**src/rtl/alu_mdu.sv**
```systemverilog
// -----------------------------------------------------------------------------
// alu_mdu -- integer ALU with an iterative multiply/divide unit.
//
// Single-cycle operations (add/sub, logic, set-less-than, shifts) produce a
// result the cycle after they are accepted. Unsigned multiply and unsigned
// divide run a one-bit-per-cycle shift-add / restoring-division loop and
// produce a result WIDTH+1 cycles after acceptance. Requests and results both
// use a valid/ready handshake, and a result may be handed off in the same
// cycle that the next request is accepted.
//
// Ports
//   clk        sole clock, rising edge
//   rst_n      asynchronous active-low reset
//   in_valid   request present
//   in_ready   request can be accepted this cycle
//   rs, rt     operands A and B (WIDTH bits), sampled on accept
//   ctrl       4-bit opcode, sampled on accept
//   out_valid  result present
//   out_ready  consumer takes the result this cycle
//   rd         ALU result / product low word / quotient
//   rd_hi      product high word / remainder; zero for single-cycle ops
//   overflow   signed overflow of add/sub
//   div_zero   divide-by-zero flag for divu
// -----------------------------------------------------------------------------
module alu_mdu #(
    parameter int WIDTH = 32
) (
    input  logic             clk,
    input  logic             rst_n,
    input  logic             in_valid,
    output logic             in_ready,
    input  logic [WIDTH-1:0] rs,
    input  logic [WIDTH-1:0] rt,
    input  logic [3:0]       ctrl,
    output logic             out_valid,
    input  logic             out_ready,
    output logic [WIDTH-1:0] rd,
    output logic [WIDTH-1:0] rd_hi,
    output logic             overflow,
    output logic             div_zero
);

    localparam int CNT_W = $clog2(WIDTH);
    localparam int SH_W  = $clog2(WIDTH);
    localparam logic [CNT_W-1:0] CNT_LAST = CNT_W'(WIDTH - 1);

    localparam logic [3:0] OP_ADDU  = 4'b0000;
    localparam logic [3:0] OP_ADD   = 4'b0001;
    localparam logic [3:0] OP_AND   = 4'b0010;
    localparam logic [3:0] OP_OR    = 4'b0011;
    localparam logic [3:0] OP_NOT   = 4'b0100;
    localparam logic [3:0] OP_NOR   = 4'b0101;
    localparam logic [3:0] OP_XOR   = 4'b0110;
    localparam logic [3:0] OP_NEG   = 4'b0111;
    localparam logic [3:0] OP_SUBU  = 4'b1000;
    localparam logic [3:0] OP_SUB   = 4'b1001;
    localparam logic [3:0] OP_SLTU  = 4'b1010;
    localparam logic [3:0] OP_SLT   = 4'b1011;
    localparam logic [3:0] OP_MULTU = 4'b1100;
    localparam logic [3:0] OP_DIVU  = 4'b1101;
    localparam logic [3:0] OP_SLL   = 4'b1110;
    localparam logic [3:0] OP_SRL   = 4'b1111;

    typedef enum logic [1:0] {
        IDLE,
        BUSY,
        DONE
    } state_t;

    state_t           state;
    logic [CNT_W-1:0] count;
    logic [WIDTH-1:0] operand_b;
    logic             is_div;

    logic             accept;
    logic             is_multi;

    logic [WIDTH-1:0] alu_sum;
    logic [WIDTH-1:0] alu_diff;
    logic [SH_W-1:0]  shamt;
    logic [WIDTH-1:0] alu_result;
    logic             alu_overflow;

    logic [WIDTH:0]   mul_add;
    logic [WIDTH:0]   div_shift;
    logic [WIDTH:0]   div_diff;
    logic [WIDTH-1:0] step_hi;
    logic [WIDTH-1:0] step_lo;

    // Handshake. A new request can be taken when idle, or when the current
    // result is being consumed in the same cycle (back-to-back operation).
    assign in_ready  = (state == IDLE) || ((state == DONE) && out_ready);
    assign out_valid = (state == DONE);
    assign accept    = in_valid && in_ready;
    assign is_multi  = (ctrl == OP_MULTU) || (ctrl == OP_DIVU);

    // Single-cycle datapath, computed straight from the request so the
    // result can be captured on the accepting edge.
    always_comb begin
        alu_sum      = rs + rt;
        alu_diff     = rs - rt;
        shamt        = rt[SH_W-1:0];
        alu_result   = '0;
        alu_overflow = 1'b0;
        case (ctrl)
            OP_ADDU: alu_result = alu_sum;
            OP_ADD: begin
                alu_result   = alu_sum;
                alu_overflow = (rs[WIDTH-1] == rt[WIDTH-1]) &&
                               (alu_sum[WIDTH-1] != rs[WIDTH-1]);
            end
            OP_AND:  alu_result = rs & rt;
            OP_OR:   alu_result = rs | rt;
            OP_NOT:  alu_result = ~rs;
            OP_NOR:  alu_result = ~(rs | rt);
            OP_XOR:  alu_result = rs ^ rt;
            OP_NEG:  alu_result = '0 - rs;
            OP_SUBU: alu_result = alu_diff;
            OP_SUB: begin
                alu_result   = alu_diff;
                alu_overflow = (rs[WIDTH-1] != rt[WIDTH-1]) &&
                               (alu_diff[WIDTH-1] != rs[WIDTH-1]);
            end
            OP_SLTU: alu_result = {{(WIDTH-1){1'b0}}, (rs < rt)};
            OP_SLT:  alu_result = {{(WIDTH-1){1'b0}}, ($signed(rs) < $signed(rt))};
            OP_SLL:  alu_result = rs << shamt;
            OP_SRL:  alu_result = rs >> shamt;
            default: alu_result = '0;
        endcase
    end

    // One iteration of the multi-cycle loop. rd/rd_hi double as the working
    // registers: for multu {rd_hi, rd} is the partial product with the
    // multiplier shifting out of rd; for divu rd holds the dividend shifting
    // out at the top while quotient bits shift in at the bottom, and rd_hi
    // is the running remainder. A zero divisor never borrows, so the loop
    // naturally yields an all-ones quotient and a remainder equal to rs.
    always_comb begin
        mul_add   = {1'b0, rd_hi} + (rd[0] ? {1'b0, operand_b} : {(WIDTH+1){1'b0}});
        div_shift = {rd_hi, rd[WIDTH-1]};
        div_diff  = div_shift - {1'b0, operand_b};
        step_hi   = '0;
        step_lo   = '0;
        if (is_div) begin
            if (!div_diff[WIDTH]) begin
                step_hi = div_diff[WIDTH-1:0];
                step_lo = {rd[WIDTH-2:0], 1'b1};
            end else begin
                step_hi = div_shift[WIDTH-1:0];
                step_lo = {rd[WIDTH-2:0], 1'b0};
            end
        end else begin
            step_hi = mul_add[WIDTH:1];
            step_lo = {mul_add[0], rd[WIDTH-1:1]};
        end
    end

    // Control FSM and result registers. Multi-cycle ops run WIDTH
    // iterations (count 0..WIDTH-1) in BUSY, so the result appears
    // WIDTH+1 cycles after acceptance.
    always_ff @(posedge clk or negedge rst_n) begin
        if (!rst_n) begin
            state     <= IDLE;
            count     <= '0;
            rd        <= '0;
            rd_hi     <= '0;
            overflow  <= 1'b0;
            div_zero  <= 1'b0;
            operand_b <= '0;
            is_div    <= 1'b0;
        end else if (accept) begin
            count <= '0;
            if (is_multi) begin
                state     <= BUSY;
                operand_b <= rt;
                is_div    <= (ctrl == OP_DIVU);
                rd        <= rs;
                rd_hi     <= '0;
                overflow  <= 1'b0;
                div_zero  <= (ctrl == OP_DIVU) && (rt == '0);
            end else begin
                state    <= DONE;
                rd       <= alu_result;
                rd_hi    <= '0;
                overflow <= alu_overflow;
                div_zero <= 1'b0;
            end
        end else begin
            case (state)
                BUSY: begin
                    rd    <= step_lo;
                    rd_hi <= step_hi;
                    count <= count + 1'b1;
                    if (count == CNT_LAST) begin
                        state <= DONE;
                    end
                end
                DONE: begin
                    if (out_ready) begin
                        state <= IDLE;
                    end
                end
                default: ;
            endcase
        end
    end

endmodule

```
**config.mk**
```make
export PLATFORM = ihp-sg13g2
export DESIGN_NAME = alu_mdu
export DESIGN_NICKNAME = d
export VERILOG_FILES = /design/src/rtl/alu_mdu.sv
export SDC_FILE = /design/constraint.sdc
export NUM_CORES = 1
export LEC_CHECK = 0
export BUFFER_PORTS_ARGS = -buffer_cell sg13g2_buf_2
export CAP_MARGIN = 0
export CORE_AREA = 20 20 285 288
export DETAILED_ROUTE_END_ITERATION = 6
export DIE_AREA = 0 0 305 308
export PLACE_DENSITY = 0.67
export SLEW_MARGIN = 20
export SYNTH_ARGS = -nofsm -noshare
export SYNTH_HDL_FRONTEND = slang
export SYNTH_SLANG_ARGS = --single-unit
```
**constraint.sdc**
```tcl
create_clock -name clk -period 7.18 [get_ports clk]
set_clock_uncertainty 0.05 [all_clocks]
set_input_delay 0.718 -clock clk [delete_from_list [all_inputs] [get_ports clk]]
set_output_delay 0.718 -clock clk [all_outputs]
set_load 0.005 [all_outputs]
```
==> results.md, run 1 <==
* Status: complete, but fails checks
* Failing checks: fanout limit
* Vias in the first global route at around 22000
* Fillcell total at around 4400
* Non-Filler Instances at about 3200
* Most frequent cells in the layout: 404 x o21ai_1, 339 x buf_1, 333 x nor2_1
* Worst slew margin at around four fifths
* Metal2 usage at 34.3%
* CTS Hold Buffers Added at 0
* GRT Metal4 Usage at under 10%
* RSZ-0062 raised after global routing: false
* DP Cell Count at ~3200
* # H-tree levels at 4
* CTS Buf Count at 17
* DR vias at about 23000
* CTS max path bufs at 2
* Mux cell area share after synthesis at under 10%
* Tap Cells at 0
* Leak at about 2300 nW
* Boundary pin count at 140
* Initial antenna violation count at 0
* Die Width at about 310 µm
* First-pass DRT Iterations at 5
* Largest net degree at the start of global routing at 17
* Root buffer cell: buf_8
* Seq cells post-synth at ~110
* Clk sinks at about 110
* Full die area at approximately 94000 µm²
* Most common cell after layout, fill and taps aside: o21ai_1
* Final Wtd Congestion at a little under 0.6
* Core Area at roughly 70000 µm²
* Xor/xnor share of the synthesized area at roughly 8.6%
* Crit start category: input port
* CP Data Arrival Time at about 3400 ps
* DR vias/cell at 7.32
* First-pass GRT wire length at around 150 mm
* Max-fanout violation count at 1
* CP endpoint kind: flip-flop
* Synth warnings at 1
* Post-CTS Setup Bufs at 0
* Register area share after synthesis at 15.0%
* Register Area at a little over 5000 µm²
* Clock latency on the worst-skew pair at around 310 ps
* Per-cell routed wire length at 32.4 µm
* Avg Cell Area, Syn at approximately 11 µm²
* Metal2 WL at 47.0 mm
* Gr ovfl total at 0
* Total Routing Usage GR at between 10% and 20%
* Drc violations at 0
* CP max-delay cell: nand4_1
* Total power of the final layout at roughly 4.9 mW
* GR Util Metal3 at approximately a fifth
* Share of cells above drive strength 1 at approximately 5.5%
* FMAX at 304 MHz
* Period utilization at approximately 46%
* Final Max Tran Viols at 0
* Setup TNS Final at 0 ps
* Metal3 wire len at around 45 mm
* Synth unique cells at 38
* Die height at about 310 µm
* DR WL Metal4 at around 11 mm
* Ant diodes at 0
* Synthesized area at around 35000 µm²
* Routed Antenna Nets at 0
* VDD IR max at ~6300 µV
* Mapped Cells at roughly 3100
* Critical path type: in -> reg
* Worst-Margin Slew at roughly 510 ps
* Min-delay worst type: reg -> reg
* CP required at around 7300 ps
* Crit path max fanout at 7
* Initial Utilization at 49.6%
* Crit path time final at around 3300 ps
* Max_cap viols at 0
* CTS tree: done
* Hold WS at 250 ps
* Multi-input gate area at approximately 25000 µm²
* CTS clk-pin slew, worst paths at around 30 ps
* Initial detailed-routing violation count at approximately 2100
* CP peak stage delay at 420 ps
* Largest family of logic cells by synthesized area: simple AND/OR/NAND/NOR gates
* Syn Nets at 3162
* Top Usage Layer GRT: Metal2
* PortBufs at 139
* Synth-to-Final Area Change at 2.71%
* Detail Placement HPWL at around 86 mm
* Post-CTS Resized at 0
* # nets final at roughly 3300
* Endpoints failing setup at 0
* PD cells at 138 nW/µm²
* Final hold violation count at 0
* Overall routed net length at 104 mm
* Post-synthesis compound-gate area fraction at between 20% and 30%
* Simple-gate share of the synthesized area at between 20% and 30%
* Most used DFF post-synth: dfrbpq_1
* Row count at 70
* Crit-path cells: buf_2 > buf_1 > buf_1 > nor3_2 > nand4_1 > nor4_2 > nand2_1 > nor4_2 > nand2_2 > nor3_2 > nor2b_1 > and2_1 > xnor2_1 > a221oi_1 > a22oi_1
-- metal layers --
| layer | share of wire [%] | vias to the layer above |
|---|---|---|
| Metal4 | 11 | 55 |
| Metal1 | - | 10926 |
| Metal5 | 0.54 | - |
| Metal3 | 44 | 1573 |
| Metal2 | 45 | 10855 |
-- cells in the mapped netlist (all sizes together) (32+ instances only) --
cell | count | area (µm²)
nand4 | 33 | 359
nand2b | 76 | 689
a221oi | 98 | 1420
mux2 | 158 | 2870
nand3 | 85 | 771
or2 | 32 | 290
a22oi | 86 | 933
and2 | 78 | 708
inv | 106 | 579
o21ai | 404 | 3670
buf | 394 | 3560
xor2 | 56 | 813
dfrbpq | 106 | 5190
a21oi | 274 | 2510
nor2b | 71 | 644
a21o | 66 | 842
nand2 | 304 | 2220
nor2 | 334 | 2430
nor3 | 85 | 807
xnor2 | 149 | 2160
-- worst max-delay path, delay by kind of cell --
family / cells / cell delay, ps
XOR/XNOR: 1 / 60
AND/OR/NAND/NOR: 9 / 1980
AO/OA/AOI/OAI: 2 / 260
buffers and inverters: 3 / 380
-- through the flow --
stage / setup WS (ps) / utilization, % / instance area, µm²
finish: 3900 / 50.9 / 35600
detailed placement: 3640 / 49.8 / 34900
global route: 3790 / 50.9 / 35600
CTS: 3990 / 50.9 / 35600
floorplan: 4430 / - / 34700
global placement: 3730 / 49.8 / 34900
-- path summary, 6_finish.rpt --
kind                                    from            end  slack (ps)  cells after the start
worst min-delay path                overflow       overflow         250                      2
max in group asynchronous              rst_n         rd[28]        5660                      4
min in group asynchronous              rst_n  operand_b[18]         630                      1
worst min register to register      overflow       overflow         250                      2
worst max register to register  operand_b[9]      rd_hi[18]        4040                     16
worst max-delay path                   rs[2]         rd[31]        3900                     15
-- cells by family after synthesis --
family	count (synthesis)
and+or+nand+nor	1192
AOI/OAI and AO/OA	928
buffers and inverters	500
xor gates and xnor gates	205
muxes	159
DFF	106
-- cell type report --
cell class                 count  area share (%)
sequential                   106            14.6
clock buffer                  17            2.10
clock inverter                 6          0.0916
multi-input combinational   2484            71.2
inverter                     106            1.62
timing repair buffer         478            10.4
-- flip-flops by register name, summed over array words and instances (netlist names) --
name and count:
div_zero 1, state 2, rd_hi 32, overflow 1, is_div 1, operand_b 32, count 5, rd 32
-- power by group --
group | switching, mW | internal (mW)
combinational | 1.77 | 1.21
sequential | 0.241 | 1.16
clock | 0.187 | 0.337
total | 2.20 | 2.72
Power figures use the tool's default switching activity.
==> run 2: changes to the inputs <==
--- a/config.mk
+++ b/config.mk
@@ -5,12 +5,13 @@
 export SDC_FILE = /design/constraint.sdc
 export NUM_CORES = 1
 export LEC_CHECK = 0
+export ABC_AREA = 1
 export BUFFER_PORTS_ARGS = -buffer_cell sg13g2_buf_2
 export CAP_MARGIN = 0
-export CORE_AREA = 20 20 285 288
+export CORE_AREA = 20 20 264 267
 export DETAILED_ROUTE_END_ITERATION = 6
-export DIE_AREA = 0 0 305 308
-export PLACE_DENSITY = 0.67
+export DIE_AREA = 0 0 284 287
+export PLACE_DENSITY = 0.7
 export SLEW_MARGIN = 20
 export SYNTH_ARGS = -nofsm -noshare
 export SYNTH_HDL_FRONTEND = slang
==> constraint.sdc (replaced) <==
create_clock -name clk -period 2.7 [get_ports clk]
set_clock_uncertainty 0.05 [all_clocks]
set_input_delay 0.27 -clock clk [delete_from_list [all_inputs] [get_ports clk]]
set_output_delay 0.27 -clock clk [all_outputs]
set_load 0.005 [all_outputs]
==> run 2 against run 1 <==
The run ends with fanout limit, setup timing unresolved. Register-to-register slack got worse by 4500 ps. Synthesized area fell by 15%. Hold slack got worse by 190 ps. Synthesized cell count fell by 2.0%. Core utilization rose by 14 points. Sequential power rose to 2.5 times the previous value. Clock power rose to 2.7 times the previous value. Non-clock buffer count rose by 596. Final area rose by 6.9%. First-iteration DRC count rose by 39%. Count of clock-buffer cells in the layout did not move.
==> results.md, run 2 <==
* Final Wtd Congestion at 0.619 (+7.2%)
* CTS max path bufs at 2 (unchanged)
* Min-delay worst type: in -> reg
* Full die area at 81500 µm² (-13%)
* Failing checks: fanout limit, setup timing
* Fillcell total at 3156 (-29%)
* Synthesized area at 29400 µm² (-15%)
* Register Area at 5200 µm² (+0.10%)
* Seq cells post-synth at 106 (unchanged)
* CP peak stage delay at 190 ps (-230 ps)
* Largest net degree at the start of global routing at 17 (unchanged)
* Endpoints failing setup at 50 (+50)
* Ant diodes at 0 (unchanged)
* Root buffer cell: buf_8
* Detail Placement HPWL at 77.3 mm (-11%)
* Final Cell Area at 38100 µm² (+6.9%)
* Crit start category: input port
* Initial Utilization at 49.8% (+0.20 points)
* DR vias/cell at 6.60 (-9.9%)
* Leak at 1530 nW (-32%)
* # nets final at 3974 (+22%)
* Register area share after synthesis at 17.7% (+2.7 points)
* Drc violations at 0 (unchanged)
* CP required at 2830 ps (-4470 ps)
* Final Max Tran Viols at 0 (unchanged)
* Crit path max fanout at 3 (-4)
* Worst slew margin at 83.1% (+3.6 points)
* CTS Buf Count at 17 (unchanged)
* Gr ovfl total at 0 (unchanged)
* PD cells at 335 nW/µm² (+140%)
* Synth unique cells at 34 (-11%)
* Row count at 64 (-8.6%)
* Most common cell after layout, fill and taps aside: buf_1
* # H-tree levels at 4 (unchanged)
* Routed Antenna Nets at 0 (unchanged)
* Per-cell routed wire length at 27.5 µm (-15%)
* Most frequent cells after synthesis: 693 x nand2_1, 394 x inv_1, 351 x o21ai_1, 325 x nor2_1, 320 x a21oi_1
* DR WL Metal4 at 17.9 mm (+62%)
* Max_cap viols at 0 (unchanged)
* CP endpoint kind: flip-flop
* Leading registers by flop count: operand_b: 32 flops, rd: 32 flops, rd_hi: 32 flops
* Core Area at 59000 µm² (-16%)
* FMAX at ~300 MHz
* Metal3 wire len at 42.7 mm (-5.4%)
* Cell taking the most area after synthesis: dfrbpq_1
* VDD IR max at 9100 µV (+45%)
* PortBufs at 139 (unchanged)
* First-pass DRT Iterations at 5 (unchanged)
* Final Util at 64.6% (+14 points)
* Top post-synthesis cells by area: dfrbpq_1 18%, nand2_1 17%, o21ai_1 11%
* DR vias at 25765 (+10%)
* Tap Cells at 0 (unchanged)
* Setup ws final at -607 ps (-4500 ps)
* Period utilization at 122%
* CP Data Arrival Time at 3440 ps (+30 ps)
* Non-Filler Instances at 3906 (+22%)
* Metal2 WL at 46.0 mm (-2.1%)
* Boundary pin count at 140 (unchanged)
* Share of the synthesized area in the top cell type at 17.7% (+2.7 points)
* Avg Cell Area, Syn at 9.70 µm² (-14%)
* Die Width at 284 µm (-6.9%)
* Mapped Cells at 3027 (-2.0%)
* Synth warnings at 1 (unchanged)
* DP Cell Count at 3468 (+9.3%)
* Max-fanout violation count at 1 (unchanged)
* CP max-delay cell: nor4_2
* Crit path time final at around 3300 ps
* Status: complete, but fails checks
* Most frequent cells in the layout: 862 x buf_1, 518 x nand2_1, 391 x inv_1
* Post-DP Area at 32700 µm² (-6.1%)
* Final hold violation count at 0 (unchanged)
* Most used DFF post-synth: dfrbpq_1
* Most frequent cell after synthesis: nand2_1
* Overall routed net length at 108 mm (+3.7%)
* Clk sinks at 106 (unchanged)
* Initial antenna violation count at 0 (unchanged)
* Worst-Margin Slew at 423 ps (-91.0 ps)
* Initial detailed-routing violation count at 2900 (+39%)
* CTS tree: done
* Vias in the first global route at 23075 (+6.8%)
* Cell mode on critical path: nor2_2
* First-pass GRT wire length at 158 mm (+3.0%)
* Total Routing Usage GR at 16.6% (+2.7 points)
* Share of cells above drive strength 1 at 13.4% (+7.9 points)
* RSZ-0062 raised after global routing: true
* CTS clk-pin slew, worst paths at 30 ps (about the same)
* Critical path type: in -> reg
* Die height at 287 µm (-6.8%)
* Synth-to-Final Area Change at 29.7%
* Clock latency on the worst-skew pair at 310 ps (about the same)
* Multi-input gate area at 21100 µm² (-17%)
* Syn Nets at 3099 (-2.0%)
run 2: cell types whose count changed in the layout (fill, tap and decap cells not counted), moves of 65 or more:
cell and delta:
inv_1 +280, buf_1 +523, nand3_1 +70, mux2_1 -131
and2_1 -67, a221oi_1 -65, xnor2_1 -103, nand2_1 +217
nand2_2 +190
run 2: critical path, delay by kind of cell:
| family | cells | cell delay, ps |
|---|---|---|
| buffers and inverters | 9 | 510 |
| AOI/OAI and AO/OA | 1 | 50 |
| and+or+nand+nor | 33 | 2620 |
run 2: metrics by stage:
| stage | power [mW] | worst slack, ps | hold slack [ps] | TNS (ps) |
|---|---|---|---|---|
| after floorplan | 7.37 | -367 | 217 | -1100 |
| after global placement | 9.43 | -448 | 229 | -11770 |
| after detailed placement | 9.64 | -523 | 237 | -16030 |
| after CTS | 12.0 | -131 | 39.9 | -3800 |
| after global routing | 13.5 | -752 | 18.6 | -29090 |
| final | 12.8 | -607 | 65.0 | -19090 |
run 2: cell type report:
cell class | count | area share, %
inverters | 408 | 5.97
repair buffers | 1074 | 23.0
flip-flops and latches | 106 | 13.6
multi-input cells | 2295 | 55.3
clock buffers | 17 | 1.97
clock inverters | 6 | 0.0857
run 2: final timing paths:
check / from / endpoint / slack [ps] / cells after the start
max: rs[0] / rd[29] / -610 / 43
min: in_valid / count[1] / 70 / 2
max reg2reg: rd[0] / rd_hi[13] / -470 / 40
min reg2reg: count[2] / count[2] / 260 / 2
max in group asynchronous: rst_n / operand_b[10] / 1720 / 4
min in group asynchronous: rst_n / rd_hi[22] / 140 / 1
run 2: timing repair:
action                                  4_1_cts  5_1_grt
endpoints found under the hold margin         0        0
pin swaps                                    65       92
endpoints found under the setup margin       41       57
hold buffers                                  0        0
setup buffers                               445      168
resized for setup                           187      135
run 2: where the power goes:
group	switching, mW	internal [mW]
logic	4.64	3.17
registers	0.437	3.10
clock network	0.509	0.895
total	5.59	7.17
run 2: cell families (layout without fill, tap and decap cells):
group / after synthesis / in the layout / synth area share, %
xor gates and xnor gates: 57 / 57 / 2.82
muxes: 27 / 27 / 1.67
DFF: 106 / 106 / 17.7
and+or+nand+nor: 1432 / 1432 / 38.7
buffers and inverters: 626 / 1505 / 13.9
AOI/OAI and AO/OA: 779 / 779 / 25.2
run 2: routing by layer:
layer	track usage, %	part of all wire (%)
Metal4	3.72	17
Metal3	23.7	40
Metal2	41.1	43
Metal5	0.109	0.90
==> run 3: changes to the inputs <==
--- a/config.mk
+++ b/config.mk
@@ -12,6 +12,7 @@
 export DETAILED_ROUTE_END_ITERATION = 6
 export DIE_AREA = 0 0 284 287
 export PLACE_DENSITY = 0.7
+export SETUP_SLACK_MARGIN = 0.2
 export SLEW_MARGIN = 20
 export SYNTH_ARGS = -nofsm -noshare
 export SYNTH_HDL_FRONTEND = slang
==> run 3 against run 2 <==
The run still ends with fanout limit, setup timing unresolved. Total power increased by 10%. Via count grew 9.5%. Flip-flop and latch count is the same. Sequential power up 2%. Clock power increased by 4%. Combinational power rose by 15%. Count of clock-buffer cells in the layout increased by 8. First-iteration DRC count increased by 23%. Critical path type is now reg -> reg.
==> results.md, run 3 (synthesis results as in run 2) <==
* Status: complete, but fails checks
* Failing checks: fanout limit, setup timing
* Leading registers by flop count: operand_b: 32 flops, rd: 32 flops, rd_hi: 32 flops
* Crit path max fanout at 3 (unchanged)
* VDD IR max at 12400 µV (+37%)
* PortBufs at 139 (unchanged)
* CP endpoint kind: flip-flop
* Crit path buffers/inverters at 36 (+27)
* Share of cells above drive strength 1 at 15.7% (+2.3 points)
* Min-delay worst type: in -> reg
* Critical path type: reg -> reg
* Fillcell total at 2872 (-9.0%)
* Crit path time final at 3680 ps (+377 ps)
* CP Data Arrival Time at 3820 ps (+380 ps)
* Non-Filler Instances at 4170 (+6.8%)
* Root buffer cell: buf_8
* P_sw at 6.41 mW (+15%)
* First-pass GRT wire length at 168 mm (+6.1%)
* Switching share of power at 45.5% (+1.7 points)
* Total power of the final layout at 14.1 mW (+10%)
* Clk sinks at 106 (unchanged)
* Initial Utilization at 49.8% (unchanged)
* Worst r2r dst: rd_hi[3]
* CTS clk-pin slew, worst paths at 30 ps (about the same)
* Final Max Tran Viols at 0 (unchanged)
* First-pass DRT Iterations at 5 (unchanged)
* Routed Antenna Nets at 0 (unchanged)
* Crit start category: flip-flop
* CP delay by family, top: buffers and inverters
* Worst-Margin Slew at 396 ps (-27.0 ps)
* CTS tree: done
* Initial antenna violation count at 0 (unchanged)
* Worst R2R Path Depth at 42 (+5.0%)
* Period utilization at 136% (+14 points)
* Largest net degree at the start of global routing at 17 (unchanged)
* RSZ-0062 raised after global routing: true
* # nets final at 4230 (+6.4%)
* Clock Power Share at 10.4% (-0.6 points)
* DR vias/cell at 6.77 (+2.6%)
* R2R Setup Slk at -980 ps (-510 ps)
* Final hold violation count at 0 (unchanged)
* Die Width at 284 µm (unchanged)
* Sequential Power Share at 25.7% (-2.0 points)
* Detail Placement HPWL at 77.8 mm (+0.70%)
* Final Wtd Congestion at 0.609 (-1.6%)
* FF-to-FF Start: rd_hi[1]
* Clock latency on the worst-skew pair at 320 ps (about the same)
* FMAX at 271 MHz (-10%)
* Combinational Power Share at 63.9% (+2.6 points)
* Drc violations at 0 (unchanged)
* Setup ws final at -984 ps (-377 ps)
* CP required at 2840 ps (about the same)
* DR vias at 28223 (+9.5%)
* Row count at 64 (unchanged)
* Endpoints failing setup at 59 (+18%)
* CP peak stage delay at 200 ps (about the same)
* Ant diodes at 0 (unchanged)
* Most frequent cells in the layout: 996 x buf_1, 521 x nand2_1, 389 x inv_1
* Full die area at 81500 µm² (unchanged)
* CTS max path bufs at 2 (unchanged)
* Max_cap viols at 0 (unchanged)
* CTS Buf Count at 17 (unchanged)
* Per-cell routed wire length at 29.8 µm (+8.4%)
* Max-fanout violation count at 1 (unchanged)
* Setup TNS Final at -36590 ps (-17490 ps)
* Hold Crit Depth at 2 (unchanged)
* CTS Hold Buffers Added at 0 (unchanged)
* Boundary pin count at 140 (unchanged)
* Die height at 287 µm (unchanged)
* Worst slew margin at 84.2% (+1.1 points)
* PD cells at 345 nW/µm² (+3.1%)
* WHS Endpoint: count[1]
* Total Routing Usage GR at 17.7% (+1.2 points)
* Tap Cells at 0 (unchanged)
* Internal power at 7.66 mW (+6.9%)
* CP max-delay cell: dfrbpq_2
* Synth-to-Final Area Change at 38.7%
* Core Area at 59000 µm² (unchanged)
* # H-tree levels at 4 (unchanged)
* Overall routed net length at 124 mm (+16%)
* Gr ovfl total at 0 (unchanged)
* Initial detailed-routing violation count at 3572 (+23%)
* DP Cell Count at 3435 (-0.95%)
* Leak at 1440 nW (-6.3%)
* Most common cell after layout, fill and taps aside: buf_1
* Hold wc startpoint: in_valid
* Vias in the first global route at 23995 (+4.0%)
* Cell mode on critical path: buf_1
-- run 3: worst register-to-register path: cells and delay by family (launching register included) --
kind	cells	stage delay [ps]
flip-flops	1	200
XOR/XNOR	1	90
buffers and inverters	36	2660
AND/OR/NAND/NOR	3	330
AO/OA/AOI/OAI	2	220
-- run 3: worst max path at each step --
stage / end / cells past startpoint / slack [ps] / from
floorplan: rd[31] / 43 / -370 / rs[1]
global placement: rd[31] / 43 / -430 / rs[1]
detailed placement: rd[29] / 42 / -490 / rs[1]
CTS: rd_hi[3] / 42 / -140 / rd[31]
global route: rd_hi[3] / 42 / -1000 / rd_hi[1]
finish: rd_hi[3] / 42 / -980 / rd_hi[1]
-- run 3: stage by stage --
| stage | area [µm²] | hold WS (ps) | utilization (%) | setup slack [ps] |
|---|---|---|---|---|
| global route | 40700 | 29.2 | 69.1 | -1000 |
| finish | 40700 | 73.8 | 69.1 | -984 |
| detailed placement | 32700 | 233 | 55.5 | -487 |
| floorplan | 29700 | 217 | - | -367 |
| global placement | 32700 | 229 | 55.5 | -431 |
| CTS | 38700 | 27.2 | 65.6 | -142 |
-- run 3: timing repair --
| item | CTS | global route |
|---|---|---|
| gates resized for setup | 126 | 291 |
| pin swaps | 67 | 83 |
| endpoints found under the setup margin | 45 | 60 |
| setup buffers | 610 | 94 |
-- run 3: cell type report --
cell class / instances / area (µm²) / area share, %
multi-input combinational: 2295 / 21100 / 51.7
clock buffer: 25 / 807 / 1.98
sequential: 106 / 5200 / 12.8
clock inverter: 6 / 32.7 / 0.0802
timing repair buffer: 1330 / 11300 / 27.8
inverter: 408 / 2300 / 5.64
-- run 3: power by group through the flow --
stage	Combinational, mW	Sequential [mW]	Clock, mW
2_1_floorplan	4.15	3.36	0
3_3_place_gp	5.95	3.55	0
3_5_place_dp	6.16	3.56	0
4_1_cts	7.19	3.55	1.44
5_1_grt	9.47	3.65	1.51
6_report	9.00	3.62	1.46
-- run 3: per-layer routing --
metal | routed length, µm | vias to the layer above | GRT usage, %
Metal5 | 1040 | - | 0.0210
Metal2 | 48300 | 12373 | 42.9
Metal1 | - | 12173 | -
Metal3 | 46200 | 3480 | 24.2
Metal4 | 28900 | 197 | 6.63
